--- src/rtl/div_unit_if.sv ---
// div_unit_if: request/response bundle between a pipeline and the divider
interface div_unit_if #(parameter int CPU_WIDTH = 32);
  logic                 div_start_i;
  logic [1:0]           div_op_i;
  logic [CPU_WIDTH-1:0] dividend_i;
  logic [CPU_WIDTH-1:0] divisor_i;
  logic                 flush_i;
  logic [CPU_WIDTH-1:0] div_result_o;
  logic                 div_res_ready_o;
  logic                 div_busy_o;
  modport master (
    output div_start_i, div_op_i, dividend_i, divisor_i, flush_i,
    input  div_result_o, div_res_ready_o, div_busy_o
  );
  modport slave (
    input  div_start_i, div_op_i, dividend_i, divisor_i, flush_i,
    output div_result_o, div_res_ready_o, div_busy_o
  );
endinterface

--- src/rtl/div_unit.sv ---
// div_unit: multi-cycle restoring radix-2 divider for DIV/DIVU/REM/REMU
module div_unit #(
  parameter int CPU_WIDTH     = 32,
  parameter int DIV_CNT_WIDTH = 6
) (
  input logic       clk,
  input logic       rst,
  div_unit_if.slave bus
);
  typedef enum logic [1:0] {IDLE, CALC, DONE} state_t;
  localparam logic [CPU_WIDTH-1:0] MIN = {1'b1, {(CPU_WIDTH-1){1'b0}}};
  state_t                 state, state_n;
  logic [DIV_CNT_WIDTH-1:0] cnt;
  logic                   rem_sel, dvd_neg, dvs_neg;
  logic [CPU_WIDTH-1:0]   rem, quo, dvs, result;
  logic                   accept, special, last, is_signed, no_borrow;
  logic [CPU_WIDTH:0]     rem_shift;
  logic [CPU_WIDTH-1:0]   rem_n, quo_n, fin, spec_res;
  always_comb begin
    accept    = state == IDLE && bus.div_start_i && !bus.flush_i;
    is_signed = !bus.div_op_i[0];
    special   = bus.divisor_i == '0 || (is_signed && bus.dividend_i == MIN && bus.divisor_i == '1);
    spec_res  = bus.divisor_i == '0 ? (bus.div_op_i[1] ? bus.dividend_i : '1) : (bus.div_op_i[1] ? '0 : MIN);
    last      = cnt == DIV_CNT_WIDTH'(CPU_WIDTH - 1);
    rem_shift = {rem, quo[CPU_WIDTH-1]};
    no_borrow = rem_shift >= {1'b0, dvs};
    rem_n     = no_borrow ? CPU_WIDTH'(rem_shift - {1'b0, dvs}) : rem_shift[CPU_WIDTH-1:0];
    quo_n     = {quo[CPU_WIDTH-2:0], no_borrow};
    fin       = rem_sel ? (dvd_neg ? -rem_n : rem_n) : (dvd_neg ^ dvs_neg ? -quo_n : quo_n);
  end
  always_ff @(posedge clk)
    state <= rst ? IDLE : state_n;
  always_comb
    state_n = bus.flush_i ? IDLE :
              state == IDLE ? (accept ? (special ? DONE : CALC) : IDLE) :
              state == CALC ? (last ? DONE : CALC) : IDLE;
  always_comb begin
    bus.div_busy_o      = state == CALC;
    bus.div_res_ready_o = state == DONE;
    bus.div_result_o    = result;
  end
  always_ff @(posedge clk)
    if (rst) begin
      cnt     <= '0;
      rem_sel <= 1'b0;
      dvd_neg <= 1'b0;
      dvs_neg <= 1'b0;
      rem     <= '0;
      quo     <= '0;
      dvs     <= '0;
      result  <= '0;
    end else if (accept) begin
      cnt     <= '0;
      rem_sel <= bus.div_op_i[1];
      dvd_neg <= is_signed && bus.dividend_i[CPU_WIDTH-1];
      dvs_neg <= is_signed && bus.divisor_i[CPU_WIDTH-1];
      rem     <= '0;
      quo     <= is_signed && bus.dividend_i[CPU_WIDTH-1] ? -bus.dividend_i : bus.dividend_i;
      dvs     <= is_signed && bus.divisor_i[CPU_WIDTH-1] ? -bus.divisor_i : bus.divisor_i;
      if (special) result <= spec_res;
    end else if (state == CALC && !bus.flush_i) begin
      cnt <= cnt + DIV_CNT_WIDTH'(1);
      rem <= rem_n;
      quo <= quo_n;
      if (last) result <= fin;
    end
endmodule

--- src/flat_wrapper.sv ---
// flat-port wrapper written by rule: the top's interface ports become plain ports
module div_unit_flat 
#(
  parameter int CPU_WIDTH     = 32,
  parameter int DIV_CNT_WIDTH = 6
)
  (clk, rst, bus_div_start_i, bus_div_op_i, bus_dividend_i, bus_divisor_i, bus_flush_i, bus_div_result_o, bus_div_res_ready_o, bus_div_busy_o);
  div_unit_if #(.CPU_WIDTH(CPU_WIDTH)) bus_i ();
  input logic clk;
  input logic rst;
  input wire logic [$bits(bus_i.div_start_i)-1:0] bus_div_start_i;
  input wire logic [$bits(bus_i.div_op_i)-1:0] bus_div_op_i;
  input wire logic [$bits(bus_i.dividend_i)-1:0] bus_dividend_i;
  input wire logic [$bits(bus_i.divisor_i)-1:0] bus_divisor_i;
  input wire logic [$bits(bus_i.flush_i)-1:0] bus_flush_i;
  output wire logic [$bits(bus_i.div_result_o)-1:0] bus_div_result_o;
  output wire logic [$bits(bus_i.div_res_ready_o)-1:0] bus_div_res_ready_o;
  output wire logic [$bits(bus_i.div_busy_o)-1:0] bus_div_busy_o;
  assign bus_i.div_start_i = bus_div_start_i;
  assign bus_i.div_op_i = bus_div_op_i;
  assign bus_i.dividend_i = bus_dividend_i;
  assign bus_i.divisor_i = bus_divisor_i;
  assign bus_i.flush_i = bus_flush_i;
  assign bus_div_result_o = bus_i.div_result_o;
  assign bus_div_res_ready_o = bus_i.div_res_ready_o;
  assign bus_div_busy_o = bus_i.div_busy_o;
  div_unit #(.CPU_WIDTH(CPU_WIDTH), .DIV_CNT_WIDTH(DIV_CNT_WIDTH)) u_core (.clk(clk), .rst(rst), .bus(bus_i));
endmodule
--- config.mk ---
export PLATFORM = ihp-sg13g2
export DESIGN_NAME = div_unit_flat
export DESIGN_NICKNAME = d
export VERILOG_FILES = /design/src/rtl/div_unit_if.sv /design/src/rtl/div_unit.sv /design/src/flat_wrapper.sv
export SDC_FILE = /design/constraint.sdc
export NUM_CORES = 1
export LEC_CHECK = 0
export CAP_MARGIN = 10
export CORE_ASPECT_RATIO = 1.25
export CORE_UTILIZATION = 60
export CTS_BUF_LIST = sg13g2_buf_4
export CTS_CLUSTER_DIAMETER = 100
export DETAILED_ROUTE_END_ITERATION = 10
export DONT_BUFFER_PORTS = 1
export HOLD_SLACK_MARGIN = 0.03
export PLACE_DENSITY = 0.77
export SETUP_SLACK_MARGIN = 0.5
export SKIP_CTS_REPAIR_TIMING = 1
export SYNTH_ARGS = -nofsm -noshare
export SYNTH_HDL_FRONTEND = slang
export SYNTH_SLANG_ARGS = --single-unit
--- constraint.sdc ---
create_clock -name clk -period 7.65 [get_ports clk]
set_input_delay 0.3825 -clock clk [delete_from_list [all_inputs] [get_ports clk]]
set_output_delay 0.3825 -clock clk [all_outputs]
set_load 0.01 [all_outputs]
# --- After elaboration in Yosys (flattened, before gate mapping) ---
# Index checks and enable logic that the tools add are counted.
classes:
  add_sub_neg: 6
  magnitude_cmp: 1
  n_eq_ne: 6
  muxes: 20
  bitwise_logic: 1
  reduce_logical: 17
ops:
  columns: ["op", "n"]
  rows:
  - ["2-to-1 mux 32 bit", 15]
  - ["negator 32 bit", 4]
  - ["== test 32 bit (second input constant)", 2]
  - [">= comparator 33 x 32 -> 1 bit", 1]
  - ["logical NOT 32 bit", 1]
  - ["subtractor 32 bit", 1]
  - ["2-to-1 mux 2 bit", 5]
  - ["logical AND 1 bit", 7]
  - ["adder 6 x 1 -> 6 bit (second input constant)", 1]
  - ["== test 6 x 5 -> 1 bit (second input constant)", 1]
  - ["nonzero test 2 bit", 2]
  - ["OR reduction 2 bit", 2]
  - ["AND reduction 3 bit", 1]
  - ["== test 2 x 1 -> 1 bit (second input constant)", 1]
  - ["== test 2 bit (second input constant)", 1]
  - ["logical NOT 1 bit", 2]
  - ["logical NOT 2 bit", 1]
  - ["!= test 2 bit (second input constant)", 1]
  - ["logical OR 1 bit", 1]
  - ["bitwise XOR 1 bit", 1]
totals:
  register_bits: 139

# --- Logic depth before layout (Yosys ltp) ---
# Gate-level depths: netlist of the first run.
logic_depth:
  ltp_word: 8
  ltp_mapped: 28
  depth_no_buf: 16

# --- Worst setup path after synthesis of the first run ---
# No wires, ideal clock.
synth_path:
  path_type: "register to register"
  start: "register u_core.quo[31]"
  end: "register u_core.result[30], in the netlist u_core.bus.div_result_o[30]"
  t_arrival_ps: 2897
  slack_ps: 4626
  stages_incl_launch_ff: 27
  path_buffers: 10
  synth_period_minus_slack_ps: 3024
  cell_sequence: "dfrbpq_1 buf_16 nand2b_1 buf_4 a221oi_1 a22oi_1 buf_4 a221oi_1 buf_4 or2_2 buf_8 a21o_2 buf_8 a21o_2 xor2_1 and4_1 buf_2 and4_1 buf_8 nand3_1 buf_4 or4_1 buf_4 o21ai_1 xnor2_1 nand2b_1 a21oi_2"
synth_between:
  elab_chain_cells: 8
  elab_cells_between_ends: 11
  cone_classes: "3 x add/sub; 1 x order compare; 7 x mux"
synth_lines:
  columns: ["element", "line", "text"]
  rows:
  - ["start: declaration", "div_unit.sv:15", "logic [CPU_WIDTH-1:0] rem, quo, dvs, result;"]
  - ["start signal: assignment", "div_unit.sv:58", "quo <= is_signed && bus.dividend_i[CPU_WIDTH-1] ? -bus.dividend_i : bus.dividend_i;"]
  - ["start signal: assignment", "div_unit.sv:64", "quo <= quo_n;"]
  - ["subtractor 32 bit or >= comparator 33 x 32 -> 1 bit (tied branches)", "div_unit.sv:27, div_unit.sv:26", null]
  - ["2-to-1 mux 32 bit", "div_unit.sv:27", "rem_n = no_borrow ? CPU_WIDTH'(rem_shift - {1'b0, dvs}) : rem_shift[CPU_WIDTH-1:0];"]
  - ["negator 32 bit", "div_unit.sv:29", "fin = rem_sel ? (dvd_neg ? -rem_n : rem_n) : (dvd_neg ^ dvs_neg ? -quo_n : quo_n);"]
  - ["2-to-1 mux 32 bit", "div_unit.sv:29", null]
  - ["2-to-1 mux 32 bit (*)", "div_unit.sv:29", null]
  - ["2-to-1 mux 32 bit (*)", "div_unit.sv:65", "if (last) result <= fin;"]
  - ["2-to-1 mux 32 bit (*)", "div_unit.sv:61", "end else if (state == CALC && !bus.flush_i) begin"]
  - ["2-to-1 mux 32 bit (*)", "div_unit.sv:52", "end else if (accept) begin"]
  - ["end signal: assignment", "div_unit.sv:60", "if (special) result <= spec_res;"]
  - ["end signal: assignment", "div_unit.sv:65", null]
  - ["end: declaration", "div_unit.sv:15", null]
# Mark *: on every way between the ends. The rest lies on a longest branch, timed or not. The select of a mux whose other input is x is not followed.
# A chain may end at the register's enable or synchronous reset.

# --- Final worst setup path of the first run ---
# Ends and elaborated chain as after synthesis.

==> results of run 1 <==
[how the worst min path moves through the flow]
stage,from,end,slack [ns],depth (start not counted)
after detailed placement,u_core.quo[23],u_core.quo[23],0.31,2
final,rst,u_core.state[0],0.06,1
after floorplan,u_core.quo[23],u_core.quo[23],0.29,2
after global placement,u_core.quo[23],u_core.quo[23],0.30,2
after CTS,bus_flush_i,u_core.state[0],0.003,1
after global routing,bus_divisor_i[31],u_core.dvs[31],0.05,2
[worst reg2reg max path, stage by stage, from the launching register on]
cell and delay [ns]:
sg13g2_dfrbpq_1 0.25, sg13g2_nand2b_1 0.20, sg13g2_o21ai_1 0.22, sg13g2_a22oi_1 0.26
sg13g2_a221oi_1 0.48, sg13g2_or2_2 0.27, sg13g2_a21o_2 0.14, sg13g2_buf_1 0.18
sg13g2_a21o_2 0.16, sg13g2_xor2_1 0.23, sg13g2_and4_1 0.25, sg13g2_and4_1 0.27
sg13g2_nand3_1 0.29, sg13g2_or4_1 0.28, sg13g2_o21ai_1 0.12, sg13g2_xnor2_1 0.11
sg13g2_nand2b_1 0.10, sg13g2_a21oi_2 0.06
[power by group]
part | switching [uW] | internal, uW | total, uW
Sequential | 19.6 | 1000 | 1020
Combinational | 203 | 118 | 321
Clock | 215 | 238 | 454
Total | 438 | 1360 | 1800
[cells in the final DEF (no fill, tap or decap), drive strengths merged]
master	synthesis	routed
nor2b	45	45
a22oi	15	15
tiehi	1	139
inv	81	92
nand3b	4	4
and2	30	30
a221oi	48	48
dfrbpq	139	139
or3	10	10
nand2b	82	82
a21oi	170	170
dlygate4sd3	0	1
nor4	25	25
o21ai	148	148
xnor2	123	123
nand4	30	30
nand2	211	211
and3	10	10
or4	14	14
buf	255	159
nand3	47	47
and4	12	12
nor2	259	259
mux2	4	4
or2	8	8
nor3	98	98
xor2	70	70
a21o	25	25
[registers in the layout, summed over array words and instances (netlist names)]
name and flops:
u_core.dvs_neg 1, u_core.cnt 6, u_core.dvs 32, u_core.dvd_neg 1
u_core.rem_sel 1, u_core.state 2, u_core.rem 32, u_core.quo 32
u_core.bus.div_result_o 32
[logic make-up after synthesis]
family	Yosys count	share of synthesized area [%]
AOI/OAI and AO/OA	406	17.0
xor gates and xnor gates	193	11.6
buffers and inverters	336	11.2
DFF	139	28.3
muxes	4	0.302
other	1	0.0302
and+or+nand+nor	885	31.5
[stage by stage]
step	cell area (um^2)	cells	worst slack, ns	hold WS (ns)	utilization, %
CTS	24400	2017	3.72	0.00301	62.3
finish	24400	2018	3.65	0.0555	62.3
global route	24400	2018	3.34	0.0484	62.3
detailed placement	23600	1957	3.75	0.309	60.3
floorplan	25100	2102	4.63	0.288	-
global placement	23600	1957	3.96	0.299	60.3
[layer usage]
metal	vias up	track usage (%)	share of wire, %
Metal1	6550	-	-
Metal2	6180	34.9	50
Metal3	718	19.4	41
Metal4	6	1.26	9.0
Metal5	-	0	0.037
[cell type report]
cell class / instances / area share (%)
timing repair buffer: 111 / 3.34
inverter: 81 / 1.81
tie: 139 / 4.14
sequential: 139 / 27.9
clock inverter: 11 / 0.245
clock buffer: 49 / 2.92
multi-input combinational: 1488 / 59.6
==> run summary, run 1 <==
The number of cells on the critical path is 17. The final clock skew is 0.0175 ns. The gate count of the mapped netlist is 1964. For this run, the number of Yosys warnings is 1.

Setup repair after global routing left no endpoint under its margin. At the end of routability-driven placement, the weighted congestion stood at 0.523. The HPWL after detailed placement is 45400 um. The multi-input combinational cell area is 0.0145 mm^2. The number of top-level pins came out at 104. The wire length after detailed routing came out at 56300 um. The overall overflow remaining after global route is 0. For the pin with the worst max-slew slack, the measured transition is 0.610 ns. At the worst endpoint, the arrival time is 4.28 ns. The final route contains 13500 vias. The worst setup path is launched from a flop.

The Metal4 wire length is 5060 um. In the routed design, unresolved DRC markers number 0. The number of antenna violations at the first check in global routing is 0. The required time at the worst-slack endpoint came out at 7.93 ns. The full die area came out at 0.0554 mm^2. The checks that failed: fanout limit.

The signal on the critical path passes through nand2b_1 > o21ai_1 > a22oi_1 > a221oi_1 > or2_2 > a21o_2 > buf_1 > a21o_2 > xor2_1 > and4_1 > and4_1 > nand3_1 > or4_1 > o21ai_1 > xnor2_1 > nand2b_1 > a21oi_2. The H-tree was split into 5 levels. The count of endpoints failing hold in the final timing report is 0.

The max-fanout violation count is 1. The peak fanout along the critical path is 8. The run finished, with violations left.

The antenna diode count is 0. The count of TritonRoute iterations in the first routing pass is 5. The startpoint identified for the worst register-to-register timing path is u_core.quo[31]. The sequential standard cell area is 0.00681 mm^2. The total CTS buffers is 49. Summed over all nets, wire length on Metal3 after detailed routing comes to 23200 um. The post-synthesis cell type count came out at 37.

sg13g2_dfrbpq_1 takes more of the synthesized area than any other cell. Across every metal layer, demand over resource in global routing totals 13.5%. The worst setup path startpoint is u_core.quo[31].

Setup violations remaining at the end of the flow were counted as 0. After synthesis, flip-flops and latches occupy 28.3% of the total area. The synthesized design devotes to its leading area cell type 28.3% of total area.

The worst max-slew margin expressed relative to the limit is 75.7%. CTS placed an instance of sg13g2_buf_4 at the clock tree root. The internal reg-to-reg setup slack came out at 3.65 ns. The Metal2 layer wirelength in the final routing is 28000 um. Dividing total power by cell area gives a power density of 73.7 mW/mm^2. The summed instance area of the synthesized netlist is 0.0241 mm^2. After the first detailed-routing iteration, the DRC count stood at 1393. Of the available clock period, the critical path in the final layout requires 52.3%. The worst setup path is captured at a flop. The via count normalized by instance count is 6.67. In this run the deepest clock path goes through 3 buffers. The design received a total of 0 well taps at floorplan. The layout overhead on the synthesized area is 1.36%. The core region is 0.0391 mm^2. The number of clock sinks is 139. For this design, the slowest cell found on the critical path is sg13g2_a221oi_1. The number of max-slew violations in the final report was 0. The TritonCTS clock tree is done. In the post-synthesis netlist, the biggest area contributors are sg13g2_dfrbpq_1, sg13g2_nor2_1, sg13g2_xnor2_1, sg13g2_nand2_1, sg13g2_a21oi_1. The total number of placement rows came out at 58. The aggregate negative setup slack came out at 0 ns. The number of global-route vias before repair came out at 12400.

After the last flow step, the layout net total stands at 2079. Each instance of the synthesized netlist takes up on average 12.3 um^2. Clock-pin slew was measured on the worst setup and hold paths at 0.04 ns. The first global-routing pass estimated 85700 um of wire. For the worst-skew pair, the clock arrives at the later sink with an insertion delay of 0.41 ns.

The number of synthesized register bits came out at 139. The die span in x came out at 214 um. IR analysis of the VDD net gives a maximum drop of 2.14 mV. The largest stage delay on the critical path is 0.48 ns. The max-cap check violation count is 0. Measured in cells, the most critical reg-to-reg path has a length of 17.

The number of port buffers came out at 0. sg13g2_nor2_1 is the most common cell in the netlist. The worst register-to-register path ends at u_core.bus.div_result_o[30]. The power consumption is 1800 uW. The count of buffering cells on the critical path with inverters included is 1.

Entering global routing, the biggest net connects 84 pins. In the synthesized netlist the dominant register cell turns out to be sg13g2_dfrbpq_1. The worst setup path is of the reg -> reg kind.

The die is 259 um tall. The fraction of layout cells with a size suffix above 1 came out at 3.17%. The standby leakage power came out at 0.988 uW. The filler cells instantiated in the layout total 2236. The initial utilization of the core area, before any placement, comes to 61.5%. The worst path in the final design needs a cycle of 4.00 ns, including I/O delays and setup. The most critical setup path has its endpoint at u_core.bus.div_result_o[30].

The worst hold path class is in -> reg. The per-cell routed wire length came out at 27.9 um. In this design, the largest share of critical-path delay is due to simple AND/OR/NAND/NOR gates. The highest achievable clock rate came out at 250 MHz.

The post-route antenna net violation count is 0. Counting instances in the post-synthesis netlist gives the leading cell types as sg13g2_nor2_1, sg13g2_nand2_1, sg13g2_a21oi_1.
Note: power is estimated with default switching activity, not from simulation.
==> run 2, diff against run 1 <==
==> constraint.sdc (replaced) <==
create_clock -name clk -period 4.04 [get_ports clk]
set_input_delay 0.202 -clock clk [delete_from_list [all_inputs] [get_ports clk]]
set_output_delay 0.202 -clock clk [all_outputs]
set_load 0.01 [all_outputs]
==> run summary, run 2 (synthesis results as in run 1) <==
The run finished, with violations left. The final reports fail on fanout limit. The most frequent standard cell in the layout excluding fill and tap cells is sg13g2_nor2_1. The transition time of the tightest slew-check pin came out at 0.614 ns. TritonCTS built the clock tree. By startpoint and endpoint, the worst setup path is classified as in -> reg.

The fraction of layout cells with a size suffix above 1 is 3.62%. The floorplan has 58 rows. The number of max-slew violations in the final report is 0. The number of global-route vias before repair came out at 12500.

The detail route stage leaves a number of antenna-violating nets equal to 0. The post-placement worst setup slack came out at 0.446 ns. After detailed routing, the average wire length per cell comes to 28.3 um.

The die span in x came out at 214 um. The fill cell instance count of the final layout is 2149. The antenna diode count is 0. The peak fanout along the critical path is 8. Headroom to the max-slew limit came out at 75.5%. For this configuration, the core starts out at a cell density of 61.5%. The overall via count from detail_route is 13700.

The max-fanout violation count came out at 3. The final cell count without fillers came out at 2070. The die outline height came out at 259 um.

The sequential standard cell area came out at 0.00681 mm^2. Leaving out fill and tap cells, the most frequent cells in the layout are sg13g2_nor2_1, sg13g2_nand2_1, sg13g2_a21oi_1. The count of endpoints failing setup in the final report came out at 0.

The layout overhead on the synthesized area came out at 4.57%. The total CTS buffers came out at 49. The pin count of the biggest net entering global routing came out at 84.

For the finished layout, the period the worst path requires is 3.35 ns. The global placement routability congestion came out at 0.539. Port buffering added 0 buffers. STA classifies the critical path endpoint as a flop. In this run the worst hold path is classified as in -> reg. The buffer levels on the longest clock path came out at 3. Before antenna repair, the detailed router went through 5 iterations.

The HPWL after detailed placement came out at 45300 um. The overall overflow remaining after global route is 0. The type of element launching the critical path is an input pin. The tree is rooted in a sg13g2_buf_4. The number of clock sinks is 139. The remaining routing DRC violations is 0.

The number of antenna violations at the first check in global routing is 0. For this design the top-level I/O count stands at 104. The required time at the worst-slack endpoint came out at 4.29 ns. The clock edge transition at the registers on the reported setup and hold paths is 0.04 ns.

The number of nets in the final layout came out at 2131. After detailed routing, the number of vias per cell comes to 6.63. The source-to-sink clock delay at the later pin of the worst-skew pair came out at 0.40 ns. The DRC marker count from the first detailed-route iteration is 1275. Setup repair after global routing left no endpoint under its margin. In this run the static leakage power is 0.966 uW.

The count of endpoints failing hold in the final timing report is 0. For this run, the top clock speed supported by timing is 298 MHz. The post-route core utilization came out at 64.3%.

The global-route total usage across every layer is 13.5%. The first-pass GRT wire length came out at 86200 um. The level count of the clock H-tree came out at 5. Once placement completed, the tool counted placed cells totaling 1957. The tapcell count came out at 0. The floorplan step defined a die boundary enclosing 0.0554 mm^2. The post-layout worst setup margin is 0.686 ns.

The core outline area came out at 0.0391 mm^2. The wire length after detailed routing came out at 58600 um. In the final layout, the multi-input gates occupy 0.0146 mm^2. The arrival time at the worst endpoint is 3.60 ns. The final clock skew came out at 0.0166 ns. The maximum VDD drop came out at 3.09 mV. The worst hold margin is 0.0459 ns. Dividing total power by cell area gives a power density of 138 mW/mm^2.

Across the run, the number of max-cap violations was 0. The aggregate negative setup slack is 0 ns. Of the available clock period, the critical path in the final layout requires 83.0%.
==> run 2: area by class of cell <==
class / instances / share of cell area [%]
tie cells: 139 / 4.01
clock inverters: 11 / 0.238
repair buffers: 163 / 6.25
multi-input cells: 1488 / 57.9
clock buffers: 49 / 2.83
flip-flops and latches: 139 / 27.1
inverters: 81 / 1.75
==> run 2: per-stage QoR <==
stage               power, uW  area (um^2)
floorplan                2480        25100
global placement         2540        23600
detailed placement       2550        23600
CTS                      3390        24400
global route             3600        25200
finish                   3470        25200
==> run 2: critical path, cell delays in order <==
cell	delay (ns)
sg13g2_nor4_2	0.26
sg13g2_and4_1	0.27
sg13g2_nand4_1	0.15
sg13g2_or2_1	0.17
sg13g2_nor3_2	0.12
sg13g2_nand3_1	0.23
sg13g2_or4_1	0.25
sg13g2_or4_1	0.24
sg13g2_nor4_2	0.17
sg13g2_and4_1	0.38
sg13g2_a21oi_2	0.13
sg13g2_nand2b_2	0.17
sg13g2_and2_1	0.15
sg13g2_buf_1	0.18
sg13g2_buf_1	0.18
sg13g2_nor3_1	0.27
sg13g2_nor3_1	0.08
==> run 2: routing by layer <==
metal | track usage (%) | vias up | wire length (um)
Metal5 | 0 | - | 63
Metal4 | 1.20 | 9 | 5800
Metal3 | 19.6 | 757 | 23800
Metal2 | 34.8 | 6315 | 29000
Metal1 | - | 6641 | -
==> run 2: path summary, 6_finish.rpt <==
| kind | start | endpoint | slack (ns) | cells past startpoint |
|---|---|---|---|---|
| worst min-delay path | bus_divisor_i[3] | u_core.dvs[3] | 0.05 | 3 |
| worst max register to register | u_core.quo[31] | u_core.bus.div_result_o[30] | 0.70 | 19 |
| worst min register to register | u_core.quo[23] | u_core.quo[23] | 0.32 | 2 |
| worst max-delay path | bus_divisor_i[0] | u_core.bus.div_result_o[5] | 0.69 | 17 |
==> run 2: report_power, final <==
part / switching, uW / internal [uW]
Sequential: 36.4 / 1900
Clock: 418 / 451
Combinational: 402 / 257
Total: 857 / 2610
==> run 3, diff against run 2 <==
==> constraint.sdc (replaced) <==
create_clock -name clk -period 3.15 [get_ports clk]
set_input_delay 0.1575 -clock clk [delete_from_list [all_inputs] [get_ports clk]]
set_output_delay 0.1575 -clock clk [all_outputs]
set_load 0.01 [all_outputs]
==> run summary, run 3 (synthesis results as in run 1) <==
The run finished, with violations left. The final reports fail on fanout limit. The number of antenna violations at the first check in global routing is 0.

The worst hold margin came out at 0.0499 ns. Setup repair after global routing could not meet its margin everywhere. In this run the worst hold path is classified as in -> reg. The maximum VDD drop is 4.22 mV. The HPWL after detailed placement came out at 47900 um.

The count of endpoints failing setup in the final report came out at 0. The critical path ends at u_core.bus.div_result_o[30]. In this run the worst setup path begins at u_core.quo[31]. The most numerous cell type found on the critical path is sg13g2_a221oi_1. Data on the critical path arrives at its endpoint at 3.31 ns. Across all register-to-register paths, the minimum setup slack is 0.11 ns.

The H-tree generated during clock tree synthesis spans 5 levels. For this run, the total global-route usage over all layers was measured as 14.0%. The source-to-sink clock delay at the later pin of the worst-skew pair came out at 0.40 ns. The number of port buffers came out at 0. The transition time of the tightest slew-check pin came out at 0.672 ns.

The fraction of power spent switching nets came out at 25.2%. The full die area is 0.0554 mm^2. The Metal4 usage came out at 0.973%.

For this run, design rule violations remaining after detail routing come to 0. The largest stage delay on the critical path came out at 0.24 ns. The number of top-level pins is 104.

The final instance area came out at 0.0274 mm^2. The signal on the critical path passes through nand2b_2 > a221oi_1 > a22oi_1 > a221oi_1 > buf_4 > nor4_2 > or4_1 > a221oi_1 > nand2_1 > a22oi_1 > and4_2 > nand3_1 > buf_4 > or4_1 > o21ai_1 > xnor2_1 > nand2b_1 > a21oi_2. The die span in x came out at 214 um. The max-fanout violation count came out at 3. Metal2 is the most crowded layer. The overall overflow remaining after global route came out at 0.

The pin count of the biggest net entering global routing is 84. The library cells used most frequently in the layout, excluding fill and tap cells, are sg13g2_nor2_1, sg13g2_buf_1, sg13g2_nand2_1. The count of endpoints failing hold in the final timing report is 0. For this run, global-route usage on Metal3 was measured as 20.3%. For this run, the post-layout net count is 2316. The kind of cell with the highest combined delay along the critical path is simple AND/OR/NAND/NOR gates. The worst setup path is captured at a flop. The routed design could run at a clock period as short as 3.04 ns.

The master cell of the clock root buffer is sg13g2_buf_4. The fraction of layout cells with a size suffix above 1 came out at 9.14%. The die outline height is 259 um. The number of antenna diodes in the final layout is 0.

The post-route antenna net violation count came out at 0. For this design, the sink count on the clock tree is 139. The required time at the worst-slack endpoint is 3.42 ns.

The internal portion of total power came out at 3460 uW. The buffer levels on the longest clock path came out at 3. Wires add up to 63800 um. The instance area after placement is 0.0244 mm^2. The startpoint identified for the worst register-to-register timing path is u_core.quo[31]. The overall via count from detail_route is 15000.

For this configuration, the core starts out at a cell density of 61.5%. The number of max-slew violations in the final report is 0. The core outline area is 0.0391 mm^2. The most frequent standard cell in the layout excluding fill and tap cells is sg13g2_nor2_1. The via count normalized by instance count is 6.65. The tapcell count came out at 0. The peak fanout along the critical path came out at 8. The clock edge transition at the registers on the reported setup and hold paths is 0.04 ns. The fraction of power consumed by the clock network is 24.0%. The count of buffering cells on the critical path with inverters included is 2.

The net switching power is 1170 uW. Summing all flip-flop and latch instances after layout gives 0.00685 mm^2. The max-cap check violation count came out at 0. Measured in cells, the most critical reg-to-reg path has a length of 18. The DRC marker count from the first detailed-route iteration came out at 1462.

The global placement routability congestion is 0.546. The count of TritonRoute iterations in the first routing pass came out at 7. The fill cell instance count of the final layout is 1933. The area growth from synthesis to layout is 13.8%. The final clock skew is 0.0224 ns.

The combinational fraction of design power came out at 22.4%. The total CTS buffers is 49. The slowest cell on the critical path is sg13g2_a221oi_1. The worst max-slew margin expressed relative to the limit is 73.2%.

The Metal2 demand-to-capacity share in global routing is 36.7%. The number of global-route vias before repair is 12900. Per report_power, the sequential group accounts for 53.5% of the total. The highest achievable clock rate is 329 MHz. The power density normalized to cell area came out at 169 mW/mm^2. The number of cells on the critical path is 18. The per-cell routed wire length came out at 28.3 um. TritonCTS built the clock tree.

The multi-input combinational cells in the finished layout cover a total of 0.0149 mm^2. The first global-routing pass estimated 89000 um of wire. The critical path start-end classification is reg -> reg. In this run the static leakage power is 0.878 uW. The ratio of final minimum period to clock period is 96.6%. The worst setup path is launched from a flop. The total number of placement rows came out at 58.

The endpoint of the worst-slack reg-to-reg timing path is u_core.bus.div_result_o[30].
[run 3: stage by stage]
step | std cells | setup TNS (ns) | setup WS (ns) | power (uW) | util, %
finish | 2255 | 0 | 0.108 | 4630 | 69.9
global route | 2255 | -0.0798 | -0.0333 | 4800 | 69.9
CTS | 2113 | -0.0103 | -0.0103 | 4410 | 64.2
detailed placement | 2053 | 0 | 0.0699 | 3330 | 62.2
global placement | 2053 | 0 | 0.105 | 3310 | 62.2
floorplan | 2102 | 0 | 0.161 | 3190 | -
[run 3: worst min-delay path, cell delays in order]
cell and delay (ns):
sg13g2_xor2_1 0.09, sg13g2_o21ai_1 0.07, sg13g2_nand2_1 0.04, sg13g2_a21oi_1 0.05
[run 3: power by group through the flow]
stage / Combinational (uW) / Clock (uW) / Sequential (uW)
after detailed placement: 826 / 0 / 2500
after CTS: 833 / 1100 / 2470
after global routing: 1120 / 1200 / 2480
after global placement: 812 / 0 / 2500
final: 1040 / 1110 / 2480
after floorplan: 716 / 0 / 2470
[run 3: area by class of cell]
| class | count | share of cell area, % |
|---|---|---|
| flip-flops and latches | 139 | 25.0 |
| clock inverters | 11 | 0.219 |
| inverters | 81 | 1.61 |
| clock buffers | 49 | 2.60 |
| tie cells | 139 | 3.68 |
| repair buffers | 348 | 12.5 |
| multi-input cells | 1488 | 54.4 |
[run 3: per-layer routing]
metal | up-vias | wire, um
Metal1 | 7027 | -
Metal2 | 6987 | 31100
Metal3 | 957 | 25600
Metal4 | 16 | 7040
Metal5 | - | 108
[run 3: worst min path at each step]
stage	start	to	slack [ns]	depth (start not counted)
6_report	bus_dividend_i[12]	u_core.quo[12]	0.05	4
5_1_grt	bus_dividend_i[0]	u_core.quo[1]	0.03	5
4_1_cts	bus_flush_i	u_core.state[0]	-0.21	1
3_5_place_dp	bus_flush_i	u_core.state[0]	0.23	1
3_3_place_gp	bus_flush_i	u_core.state[1]	0.22	1
2_1_floorplan	u_core.quo[23]	u_core.quo[23]	0.29	2
